--- src/rtl/aes_pkg.sv ---
// Shared definitions for the AES-128 key schedule and round datapath.
// Contents: schedule FSM state type, schedule geometry constants, the round
// constant table and the byte substitution (S-box) lookup function.
package aes_pkg;

  typedef enum logic [1:0] {
    IDLE = 2'd0,
    BUSY = 2'd1,
    DONE = 2'd2
  } state_t;

  localparam int NR          = 10;
  localparam int ROUND_KEY_W = 128;
  localparam int OUT_W       = (NR + 1) * ROUND_KEY_W;

  // Indexed directly by the 4-bit round counter; entries outside 1..10 are
  // padding so any counter value stays inside the table.
  localparam logic [7:0] RCON [16] = '{
    8'h00, 8'h01, 8'h02, 8'h04, 8'h08, 8'h10, 8'h20, 8'h40,
    8'h80, 8'h1b, 8'h36, 8'h00, 8'h00, 8'h00, 8'h00, 8'h00
  };

  localparam logic [7:0] SBOX [256] = '{
    8'h63, 8'h7c, 8'h77, 8'h7b, 8'hf2, 8'h6b, 8'h6f, 8'hc5, 8'h30, 8'h01, 8'h67, 8'h2b, 8'hfe, 8'hd7, 8'hab, 8'h76,
    8'hca, 8'h82, 8'hc9, 8'h7d, 8'hfa, 8'h59, 8'h47, 8'hf0, 8'had, 8'hd4, 8'ha2, 8'haf, 8'h9c, 8'ha4, 8'h72, 8'hc0,
    8'hb7, 8'hfd, 8'h93, 8'h26, 8'h36, 8'h3f, 8'hf7, 8'hcc, 8'h34, 8'ha5, 8'he5, 8'hf1, 8'h71, 8'hd8, 8'h31, 8'h15,
    8'h04, 8'hc7, 8'h23, 8'hc3, 8'h18, 8'h96, 8'h05, 8'h9a, 8'h07, 8'h12, 8'h80, 8'he2, 8'heb, 8'h27, 8'hb2, 8'h75,
    8'h09, 8'h83, 8'h2c, 8'h1a, 8'h1b, 8'h6e, 8'h5a, 8'ha0, 8'h52, 8'h3b, 8'hd6, 8'hb3, 8'h29, 8'he3, 8'h2f, 8'h84,
    8'h53, 8'hd1, 8'h00, 8'hed, 8'h20, 8'hfc, 8'hb1, 8'h5b, 8'h6a, 8'hcb, 8'hbe, 8'h39, 8'h4a, 8'h4c, 8'h58, 8'hcf,
    8'hd0, 8'hef, 8'haa, 8'hfb, 8'h43, 8'h4d, 8'h33, 8'h85, 8'h45, 8'hf9, 8'h02, 8'h7f, 8'h50, 8'h3c, 8'h9f, 8'ha8,
    8'h51, 8'ha3, 8'h40, 8'h8f, 8'h92, 8'h9d, 8'h38, 8'hf5, 8'hbc, 8'hb6, 8'hda, 8'h21, 8'h10, 8'hff, 8'hf3, 8'hd2,
    8'hcd, 8'h0c, 8'h13, 8'hec, 8'h5f, 8'h97, 8'h44, 8'h17, 8'hc4, 8'ha7, 8'h7e, 8'h3d, 8'h64, 8'h5d, 8'h19, 8'h73,
    8'h60, 8'h81, 8'h4f, 8'hdc, 8'h22, 8'h2a, 8'h90, 8'h88, 8'h46, 8'hee, 8'hb8, 8'h14, 8'hde, 8'h5e, 8'h0b, 8'hdb,
    8'he0, 8'h32, 8'h3a, 8'h0a, 8'h49, 8'h06, 8'h24, 8'h5c, 8'hc2, 8'hd3, 8'hac, 8'h62, 8'h91, 8'h95, 8'he4, 8'h79,
    8'he7, 8'hc8, 8'h37, 8'h6d, 8'h8d, 8'hd5, 8'h4e, 8'ha9, 8'h6c, 8'h56, 8'hf4, 8'hea, 8'h65, 8'h7a, 8'hae, 8'h08,
    8'hba, 8'h78, 8'h25, 8'h2e, 8'h1c, 8'ha6, 8'hb4, 8'hc6, 8'he8, 8'hdd, 8'h74, 8'h1f, 8'h4b, 8'hbd, 8'h8b, 8'h8a,
    8'h70, 8'h3e, 8'hb5, 8'h66, 8'h48, 8'h03, 8'hf6, 8'h0e, 8'h61, 8'h35, 8'h57, 8'hb9, 8'h86, 8'hc1, 8'h1d, 8'h9e,
    8'he1, 8'hf8, 8'h98, 8'h11, 8'h69, 8'hd9, 8'h8e, 8'h94, 8'h9b, 8'h1e, 8'h87, 8'he9, 8'hce, 8'h55, 8'h28, 8'hdf,
    8'h8c, 8'ha1, 8'h89, 8'h0d, 8'hbf, 8'he6, 8'h42, 8'h68, 8'h41, 8'h99, 8'h2d, 8'h0f, 8'hb0, 8'h54, 8'hbb, 8'h16
  };

  function automatic logic [7:0] sbox(input logic [7:0] b);
    return SBOX[b];
  endfunction

endpackage

--- src/rtl/aes_sbox.sv ---
// Combinational AES byte substitution.
// Ports: din (8-bit byte in), dout (8-bit substituted byte out).
// Used four times for SubWord in the key schedule; also suited to SubBytes.
module aes_sbox
  import aes_pkg::*;
(
  input  logic [7:0] din,
  output logic [7:0] dout
);

  assign dout = sbox(din);

endmodule

--- src/rtl/aes_key_expansion.sv ---
// Iterative AES-128 key schedule: one round key per clock, 11 round keys total.
// Ports:
//   clk    - rising-edge clock
//   rst    - asynchronous active-low reset
//   start  - level request, sampled only while idle
//   key    - 128-bit cipher key (key[127:96] is word w0)
//   finish - registered, high while the full schedule is held on out
//   out    - 1408-bit flat bus, out[1407:1280] = rk0 ... out[127:0] = rk10
module aes_key_expansion
  import aes_pkg::*;
(
  input  logic               clk,
  input  logic               rst,
  input  logic               start,
  input  logic [127:0]       key,
  output logic               finish,
  output logic [OUT_W-1:0]   out
);

  state_t                 state_r;
  state_t                 state_next_s;
  logic [3:0]             cnt_r;
  logic [127:0]           work_r;
  logic [OUT_W-1:0]       out_r;
  logic                   finish_r;

  logic [31:0]            w0_s, w1_s, w2_s, w3_s;
  logic [31:0]            rot_s;
  logic [31:0]            sub_s;
  logic [31:0]            t_s;
  logic [31:0]            nw0_s, nw1_s, nw2_s, nw3_s;
  logic [127:0]           next_rk_s;

  assign w0_s = work_r[127:96];
  assign w1_s = work_r[95:64];
  assign w2_s = work_r[63:32];
  assign w3_s = work_r[31:0];

  // RotWord: rotate the last word left by one byte
  assign rot_s = {w3_s[23:0], w3_s[31:24]};

  aes_sbox u_sbox3 (.din(rot_s[31:24]), .dout(sub_s[31:24]));
  aes_sbox u_sbox2 (.din(rot_s[23:16]), .dout(sub_s[23:16]));
  aes_sbox u_sbox1 (.din(rot_s[15:8]),  .dout(sub_s[15:8]));
  aes_sbox u_sbox0 (.din(rot_s[7:0]),   .dout(sub_s[7:0]));

  // The round counter doubles as the Rcon index since it runs 1..10 in BUSY
  assign t_s = sub_s ^ {RCON[cnt_r], 24'h000000};

  // The four words chain serially; this XOR ladder is the critical path
  assign nw0_s     = w0_s ^ t_s;
  assign nw1_s     = w1_s ^ nw0_s;
  assign nw2_s     = w2_s ^ nw1_s;
  assign nw3_s     = w3_s ^ nw2_s;
  assign next_rk_s = {nw0_s, nw1_s, nw2_s, nw3_s};

  // Next-state logic for the schedule controller
  always_comb begin
    state_next_s = state_r;
    case (state_r)
      IDLE: begin
        if (start) begin
          state_next_s = BUSY;
        end else begin
          state_next_s = IDLE;
        end
      end
      BUSY: begin
        if (cnt_r >= 4'(NR)) begin
          state_next_s = DONE;
        end else begin
          state_next_s = BUSY;
        end
      end
      DONE: begin
        // Holding here while start stays high prevents a retrigger
        if (start) begin
          state_next_s = DONE;
        end else begin
          state_next_s = IDLE;
        end
      end
      default: state_next_s = IDLE;
    endcase
  end

  // State, counter, working words, round-key slots and finish flag
  always_ff @(posedge clk or negedge rst) begin
    if (!rst) begin
      state_r  <= IDLE;
      cnt_r    <= 4'd0;
      work_r   <= 128'd0;
      out_r    <= '0;
      finish_r <= 1'b0;
    end else begin
      state_r  <= state_next_s;
      // Derived from the next state so finish is a plain flop output
      finish_r <= (state_next_s == DONE);
      case (state_r)
        IDLE: begin
          if (start) begin
            work_r                                 <= key;
            out_r[OUT_W-1 -: ROUND_KEY_W]          <= key;
            cnt_r                                  <= 4'd1;
          end
        end
        BUSY: begin
          work_r <= next_rk_s;
          cnt_r  <= cnt_r + 4'd1;
          for (int s = 1; s <= NR; s++) begin
            if (cnt_r == 4'(s)) begin
              out_r[(NR - s) * ROUND_KEY_W +: ROUND_KEY_W] <= next_rk_s;
            end
          end
        end
        default: begin
        end
      endcase
    end
  end

  assign finish = finish_r;
  assign out    = out_r;

endmodule

--- config.mk ---
export PLATFORM = ihp-sg13g2
export DESIGN_NAME = aes_key_expansion
export DESIGN_NICKNAME = d
export VERILOG_FILES = /design/src/rtl/aes_pkg.sv /design/src/rtl/aes_sbox.sv /design/src/rtl/aes_key_expansion.sv
export SDC_FILE = /design/constraint.sdc
export NUM_CORES = 2
export LEC_CHECK = 0
export BUFFER_PORTS_ARGS = -buffer_cell sg13g2_buf_2
export CELL_PAD_IN_SITES_DETAIL_PLACEMENT = 2
export CELL_PAD_IN_SITES_GLOBAL_PLACEMENT = 2
export CORE_UTILIZATION = 37
export DETAILED_ROUTE_END_ITERATION = 8
export GPL_TIMING_DRIVEN = 0
export PLACE_DENSITY_LB_ADDON = 0.1
export SYNTH_ARGS = -nofsm -noshare
export SYNTH_HDL_FRONTEND = slang
export SYNTH_HIERARCHICAL = 1
export SYNTH_SLANG_ARGS = --single-unit
--- constraint.sdc ---
create_clock -name clk -period 2.8 [get_ports clk]
set_input_delay 0.56 -clock clk [delete_from_list [all_inputs] [get_ports clk]]
set_output_delay 0.56 -clock clk [all_outputs]
set_load 0.02 [all_outputs]
* Word-level counts from Yosys, hierarchy flattened
Memory sizes are Yosys's and may differ from the RTL's.
Cells that the tools add are included.
** Cells by class
- $lt $le $gt $ge :: 6
- Add/sub/neg operators :: 1
- Equal/unequal tests :: 14
- Bitwise gates (word level) :: 10
- Multiplexer cells :: 18
- Reductions and logical operators :: 14
** Operator list (count)
- 128-bit case mux with 2 select lines :: 1
- 32-bit bitwise XOR :: 5
- 128-bit 2-to-1 mux :: 1
- 8-bit 2-to-1 mux :: 10
- 9-bit greater-or-equal comparator, second input constant :: 4
- 8-bit NOT with 9-bit output :: 4
- 2-bit AND reduction :: 12
- 4-bit by 3-bit equality test with 1-bit output, second input constant :: 4
- 4-bit equality test, second input constant :: 3
- 4-bit by 2-bit equality test with 1-bit output, second input constant :: 2
- 4-bit case mux with 2 select lines :: 1
- 2-bit case mux with 3 select lines :: 1
- 5-bit greater-or-equal comparator, second input constant :: 1
- 4-bit NOT with 5-bit output :: 1
- 4-bit by 1-bit adder with 4-bit output, second input constant :: 1
- 2-bit equality test, second input constant :: 2
- 4-bit by 1-bit equality test with 1-bit output, second input constant :: 1
- 4-bit greater-or-equal comparator, second input constant :: 1
- 2-bit 2-to-1 mux :: 2
- 4-bit 2-to-1 mux :: 1
- 2-bit by 1-bit equality test with 1-bit output, second input constant :: 1
- 2-bit logical NOT :: 1
- 2-bit != test, second input constant :: 1
- 2-bit nonzero test :: 1
- 1-bit 2-to-1 mux :: 1
** Word-level totals
- Register bits :: 1543
- Word-level logic and storage cells :: 83
- Output and inout bits :: 1409
- Memories kept :: 5
- Bits of input ports :: 131
- Bits in read-only memories :: 8320
** Memory list
- (no name shown) :: depth 256, bits a word 8, rd ports 1, clocked after Yosys merged registers in 0, wr ports 0, line aes_pkg.sv:43 : return SBOX[b];
- (no name shown) :: depth 256, bits a word 8, rd ports 1, clocked after Yosys merged registers in 0, wr ports 0, line aes_pkg.sv:43
- (no name shown) :: depth 256, bits a word 8, rd ports 1, clocked after Yosys merged registers in 0, wr ports 0, line aes_pkg.sv:43
- (no name shown) :: depth 256, bits a word 8, rd ports 1, clocked after Yosys merged registers in 0, wr ports 0, line aes_pkg.sv:43
- (no name shown) :: depth 16, bits a word 8, rd ports 1, clocked after Yosys merged registers in 0, wr ports 0, line aes_key_expansion.sv:48 : assign t_s = sub_s ^ {RCON[cnt_r], 24'h000000};

* Logic depth before layout (Yosys ltp)
- Depth after elaboration :: 10
- Mapped depth :: 18
- Depth with buffers taken out :: 12

* Modules after synthesis
Netlist, hierarchy kept.
** By module, submodules not included
- aes_key_expansion :: cells an instance 6307, area an instance 118259.5 um^2, sequential area each 75540.7 um^2, times used 1
- aes_sbox at u_sbox1 ... :: cells an instance 626, area an instance 6877.0 um^2, sequential area each 0.0 um^2, times used 3
- aes_sbox at u_sbox0 :: cells an instance 623, area an instance 6933.4 um^2, sequential area each 0.0 um^2, times used 1

* Worst setup path after synthesis
No wires, ideal clock.
- Kind :: register to register
- Start point :: register work_r[20]
- End point :: register work_r[30]
- Data required time :: 2676 ps
- Clock period less this slack :: 2075 ps
- Stages on the path, launching flop included :: 17
- Data arrival time :: 1951 ps
- Library setup time :: 124 ps
- Path buffers :: 6
- Path slack :: 725 ps
- Cell sequence :: dfrbpq_1 > buf_16 > buf_16 > nand2b_1 > buf_4 > a22oi_1 > o21ai_1 > or2_1 > a221oi_1 > or3_1 > xor2_1 > xor2_1 > buf_2 > buf_8 > buf_2 > mux2_1 > or4_1
** Between the ends
- Word-level cells in the longest chain between the ends :: 10
** RTL lines
- start: declaration :: line aes_key_expansion.sv:23 : logic [127:0] work_r;
- start signal: assignment :: line aes_key_expansion.sv:102 : work_r <= key;
- start signal: assignment :: line aes_key_expansion.sv:108 : work_r <= next_rk_s;
- 8-bit NOT with 9-bit output (not written as such) :: line aes_pkg.sv:43
- memory read 256 x 8 bit
- 8-bit 2-to-1 mux (not written as such) (2 in series) :: line aes_pkg.sv:43
- named net sub_s[30] :: line aes_key_expansion.sv:29 : logic [31:0] sub_s;
- 32-bit bitwise XOR :: line aes_key_expansion.sv:48
- 32-bit bitwise XOR :: line aes_key_expansion.sv:51 : assign nw0_s = w0_s ^ t_s;
- 32-bit bitwise XOR :: line aes_key_expansion.sv:52 : assign nw1_s = w1_s ^ nw0_s;
- 32-bit bitwise XOR :: line aes_key_expansion.sv:53 : assign nw2_s = w2_s ^ nw1_s;
- 32-bit bitwise XOR :: line aes_key_expansion.sv:54 : assign nw3_s = w3_s ^ nw2_s;
- 128-bit case mux with 2 select lines :: line aes_key_expansion.sv:99 : case (state_r)
The timed path passes the listed nets, and every way through them passes these cells. The select of a mux whose other input is x is not followed.
A chain may end at the register's enable or synchronous reset.

* Worst setup path after layout
- Start point :: register work_r[27]
- End point :: register out_r[640], in the netlist out[640]
** Between the ends
- Word-level cells in the longest chain between the ends :: 9
** RTL lines
- 8-bit NOT with 9-bit output (not written as such) :: line aes_pkg.sv:43
- memory read 256 x 8 bit
- 8-bit 2-to-1 mux (not written as such) (2 in series) :: line aes_pkg.sv:43
- named net sub_s[0] :: line aes_key_expansion.sv:29
- 32-bit bitwise XOR :: line aes_key_expansion.sv:48
- 32-bit bitwise XOR :: line aes_key_expansion.sv:51
- 32-bit bitwise XOR :: line aes_key_expansion.sv:52
- 32-bit bitwise XOR :: line aes_key_expansion.sv:53
- 32-bit bitwise XOR :: line aes_key_expansion.sv:54
- end signal: indexed assignment :: line aes_key_expansion.sv:103 : out_r[OUT_W-1 -: ROUND_KEY_W] <= key;
- end signal: indexed assignment :: line aes_key_expansion.sv:112 : out_r[(NR - s) * ROUND_KEY_W +: ROUND_KEY_W] <= next_rk_s;
- end: declaration :: line aes_key_expansion.sv:24 : logic [OUT_W-1:0] out_r;
The timed path passes the listed nets, and every way through them passes these cells. The select of a mux whose other input is x is not followed.

==> flow_metrics.py <==
metrics = {
    "status": {
        "status": "finished with violations",
        "violations": "fanout limit, setup timing",
    },
    "place": {
        "numPortBuffers": 1539,
        "hpwl_um": 619000,
        "placed_cell_area_um2": 168000,
        "place.gp.congestion": 0.651,
    },
    "drt": {
        "drt-wirelength-per-cell_um": 62.7,
        "drt-total-wl_um": 768000,
        "vias_per_cell": 7.62,
        "drc": 0,
        "drtIter0Drc": 10600,
        "via_count": 93300,
        "firstDrtPassIters": 5,
        "drtAntennaViolNets": 0,
    },
    "synthesis": {
        "synth-seq-area-share": 0.518,
        "synth_most_common_cell": "o21ai_1",
        "ys_top_cells_by_area": "dfrbpq_1 (52%), o21ai_1 (11%), nand2_1 (7.4%)",
        "syn_nets": 8939,
        "ys_types": 41,
        "synthFlopType": "dfrbpq_1",
        "netlist_top_cells_count": "o21ai_1 (1744), dfrbpq_1 (1542), nand2_1 (1482)",
        "syn_area_um2": 146000,
        "syn_area_per_cell_um2": 16.6,
        "ys_ff_latch": 1542,
        "syn_inst": 8808,
        "synth_top_cell_by_area": "dfrbpq_1",
        "synth.top_cell.area_share": 0.518,
        "yosysWarnings": 7,
    },
    "timing": {
        "worst_slew_pin_slew_ns": 0.843,
        "maxSlewHeadroom": 0.664,
        "fin_skew_ns": 0.0275,
        "timing_hold_violations_final": 0,
        "rsz0062_at_grt": "true",
        "drv_fanout": 2,
        "final_max_slew_viol_count": 0,
        "finalWorstSetupSlack_ns": -0.423,
        "fmaxAchievable_mhz": 310,
        "fin_crit_sh": 1.15,
        "timing.final.crit_period_ns": 3.22,
        "setup_viol": 782,
    },
    "floorplanning": {
        "die_y_um": 663,
        "initial_utilization": 0.373,
        "die_x_um": 663,
        "core-area_um2": 391000,
        "die_area_um2": 439000,
        "taps": 0,
        "ios": 1540,
        "rows": 165,
    },
    "critical_path": {
        "path_max_fanout": 8,
        "cp-end-kind": "register",
        "reg2reg_from": "work_r[27]",
        "critical_path.cell_chain": "buf_8 -> buf_8 -> inv_2 -> buf_4 -> buf_8 -> buf_4 -> buf_4 -> nor2_1 -> a221oi_1 -> nand3b_1 -> a21o_2 -> xnor2_1 -> buf_8 -> xor2_1 -> buf_8 -> xor2_1 -> buf_2 -> xor2_1 -> buf_2 -> buf_4 -> o21ai_1",
        "r2r_end": "out[640]",
        "cp.required_ns": 3.15,
        "cpMaxStageDelayCell": "xor2_1",
        "rrSetupSlack_ns": -0.42,
        "startpoint_type": "register",
        "worstRegToRegCells": 21,
        "crit_type": "register to register",
        "cp.arrival_ns": 3.57,
        "crit_top_cell": "buf_8",
        "max_stage_delay_ns": 0.34,
    },
    "final_layout": {
        "syn2layout_area_growth_pct": 33.2,
        "fin_area_um2": 194000,
        "fillers": 24300,
        "nets": 12400,
        "drive_gt1_frac": 0.274,
    },
    "clocking": {
        "cts_tree": "built",
        "clockBufferDepth": 4,
        "clkLatencyLatePin_ns": 0.48,
        "htreeDepth": 5,
        "cts.sinks": 1542,
        "cts_buffers": 242,
        "root_buffer": "buf_16",
        "clk_pin_slew_ns": 0.03,
    },
    "global_route": {
        "grt_pass1_wl_um": 978000,
        "antenna_found_initial": 16,
        "grt_pass1_vias": 87200,
        "grt_remaining_overflow": 0,
        "grt_use_total": 0.210,
        "grt_max_degree": 17,
    },
    "run": {
        "drv_cap": 0,
    },
    "hold_path": {
        "hp-class": "register to register",
        "whs_path_depth": 2,
        "min_to": "out[787]",
        "holdCritStartpoint": "out[787]",
    },
}
==> timing repair <==
item | in CTS | in global routing
setup endpoints to repair | 1401 | 1220
setup buffers | 206 | 347
pin swaps | 111 | 275
hold buffers | 0 | 0
hold endpoints to repair | 0 | 0
gates resized for setup | 791 | 880
==> logic make-up (layout without fill, tap and decap cells) <==
family                    Yosys count  after routing  share of synthesized area
DFF                              1542           1542                      0.518
buffers and inverters            1211           4644                     0.0907
xor gates and xnor gates          166            166                     0.0165
muxes                             153            153                     0.0190
AOI/OAI and AO/OA                2799           2799                      0.187
other                               0              5                          0
and+or+nand+nor                  2937           2937                      0.169
==> registers in the layout, summed over array words and instances (netlist names) <==
name and cells:
state_r 1, finish 1, cnt_r 4, work_r 128
out 1408
==> metrics by stage <==
| step | hold WS, ns | utilization | setup TNS [ns] | worst slack (ns) | instances |
|---|---|---|---|---|---|
| 6_report | 0.281 | 0.496 | -140.62 | -0.423 | 12200 |
| 5_1_grt | 0.103 | 0.496 | -212.56 | -0.565 | 12200 |
| 4_1_cts | 0.143 | 0.472 | -246.10 | -0.439 | 11900 |
| 3_5_place_dp | 0.275 | 0.429 | -1705.35 | -2.43 | 11500 |
| 3_3_place_gp | 0.271 | 0.408 | - | -18.90 | 10300 |
| 2_1_floorplan | 0.276 | - | 0 | 0.725 | 8808 |
==> final cells by class <==
type / instances / area [um2] / share of cell area
Clock buffer: 243 / 11000 / 0.0567
Inverter: 70 / 474 / 0.00244
Multi-Input combinational cell: 6055 / 57600 / 0.296
Buffer: 1127 / 14800 / 0.0762
Timing Repair Buffer: 3203 / 34700 / 0.179
Clock inverter: 1 / 7.26 / 0.0000374
Sequential cell: 1542 / 75600 / 0.389
Antenna cell: 5 / 27.2 / 0.000140
==> critical path: cells and delay by family, from the launching register on <==
kind | cells | cell delay, ns
buffers and inverters | 12 | 1.41
AND/OR/NAND/NOR | 2 | 0.22
AO/OA/AOI/OAI | 3 | 0.52
XOR/XNOR | 4 | 0.73
flip-flops | 1 | 0.20
==> placed cells by master (no fill, tap or decap), types with 191 or more instances in the layout <==
cell type and instances:
nor2_1 289, a22oi_1 270, dfrbpq_1 1515, buf_2 1970
buf_4 305, nor3_1 250, buf_16 386, nand2_1 1470
a21oi_1 455, o21ai_1 1744, buf_8 421, buf_1 1491
nand3_1 191
==> how the worst max path moves through the flow <==
stage	to	from	cells after the start	slack (ns)
after detailed placement	out[647]	work_r[28]	20	-2.43
after CTS	out[647]	work_r[24]	20	-0.44
after floorplan	work_r[30]	work_r[20]	16	0.73
after global routing	out[389]	work_r[24]	21	-0.57
after global placement	out[1393]	rst	1	-18.90
final	out[640]	work_r[27]	21	-0.42
==> per-layer routing <==
metal	vias up	wire [um]	global-route usage
Metal1	38600	-	-
Metal2	47800	345000	0.475
Metal3	6232	332000	0.335
Metal5	-	12400	0.00740
Metal4	667	78300	0.0383
Power is left out: the tool's default activity adds up to more than one toggle a clock period on the data nets, which glitch-free logic cannot reach.
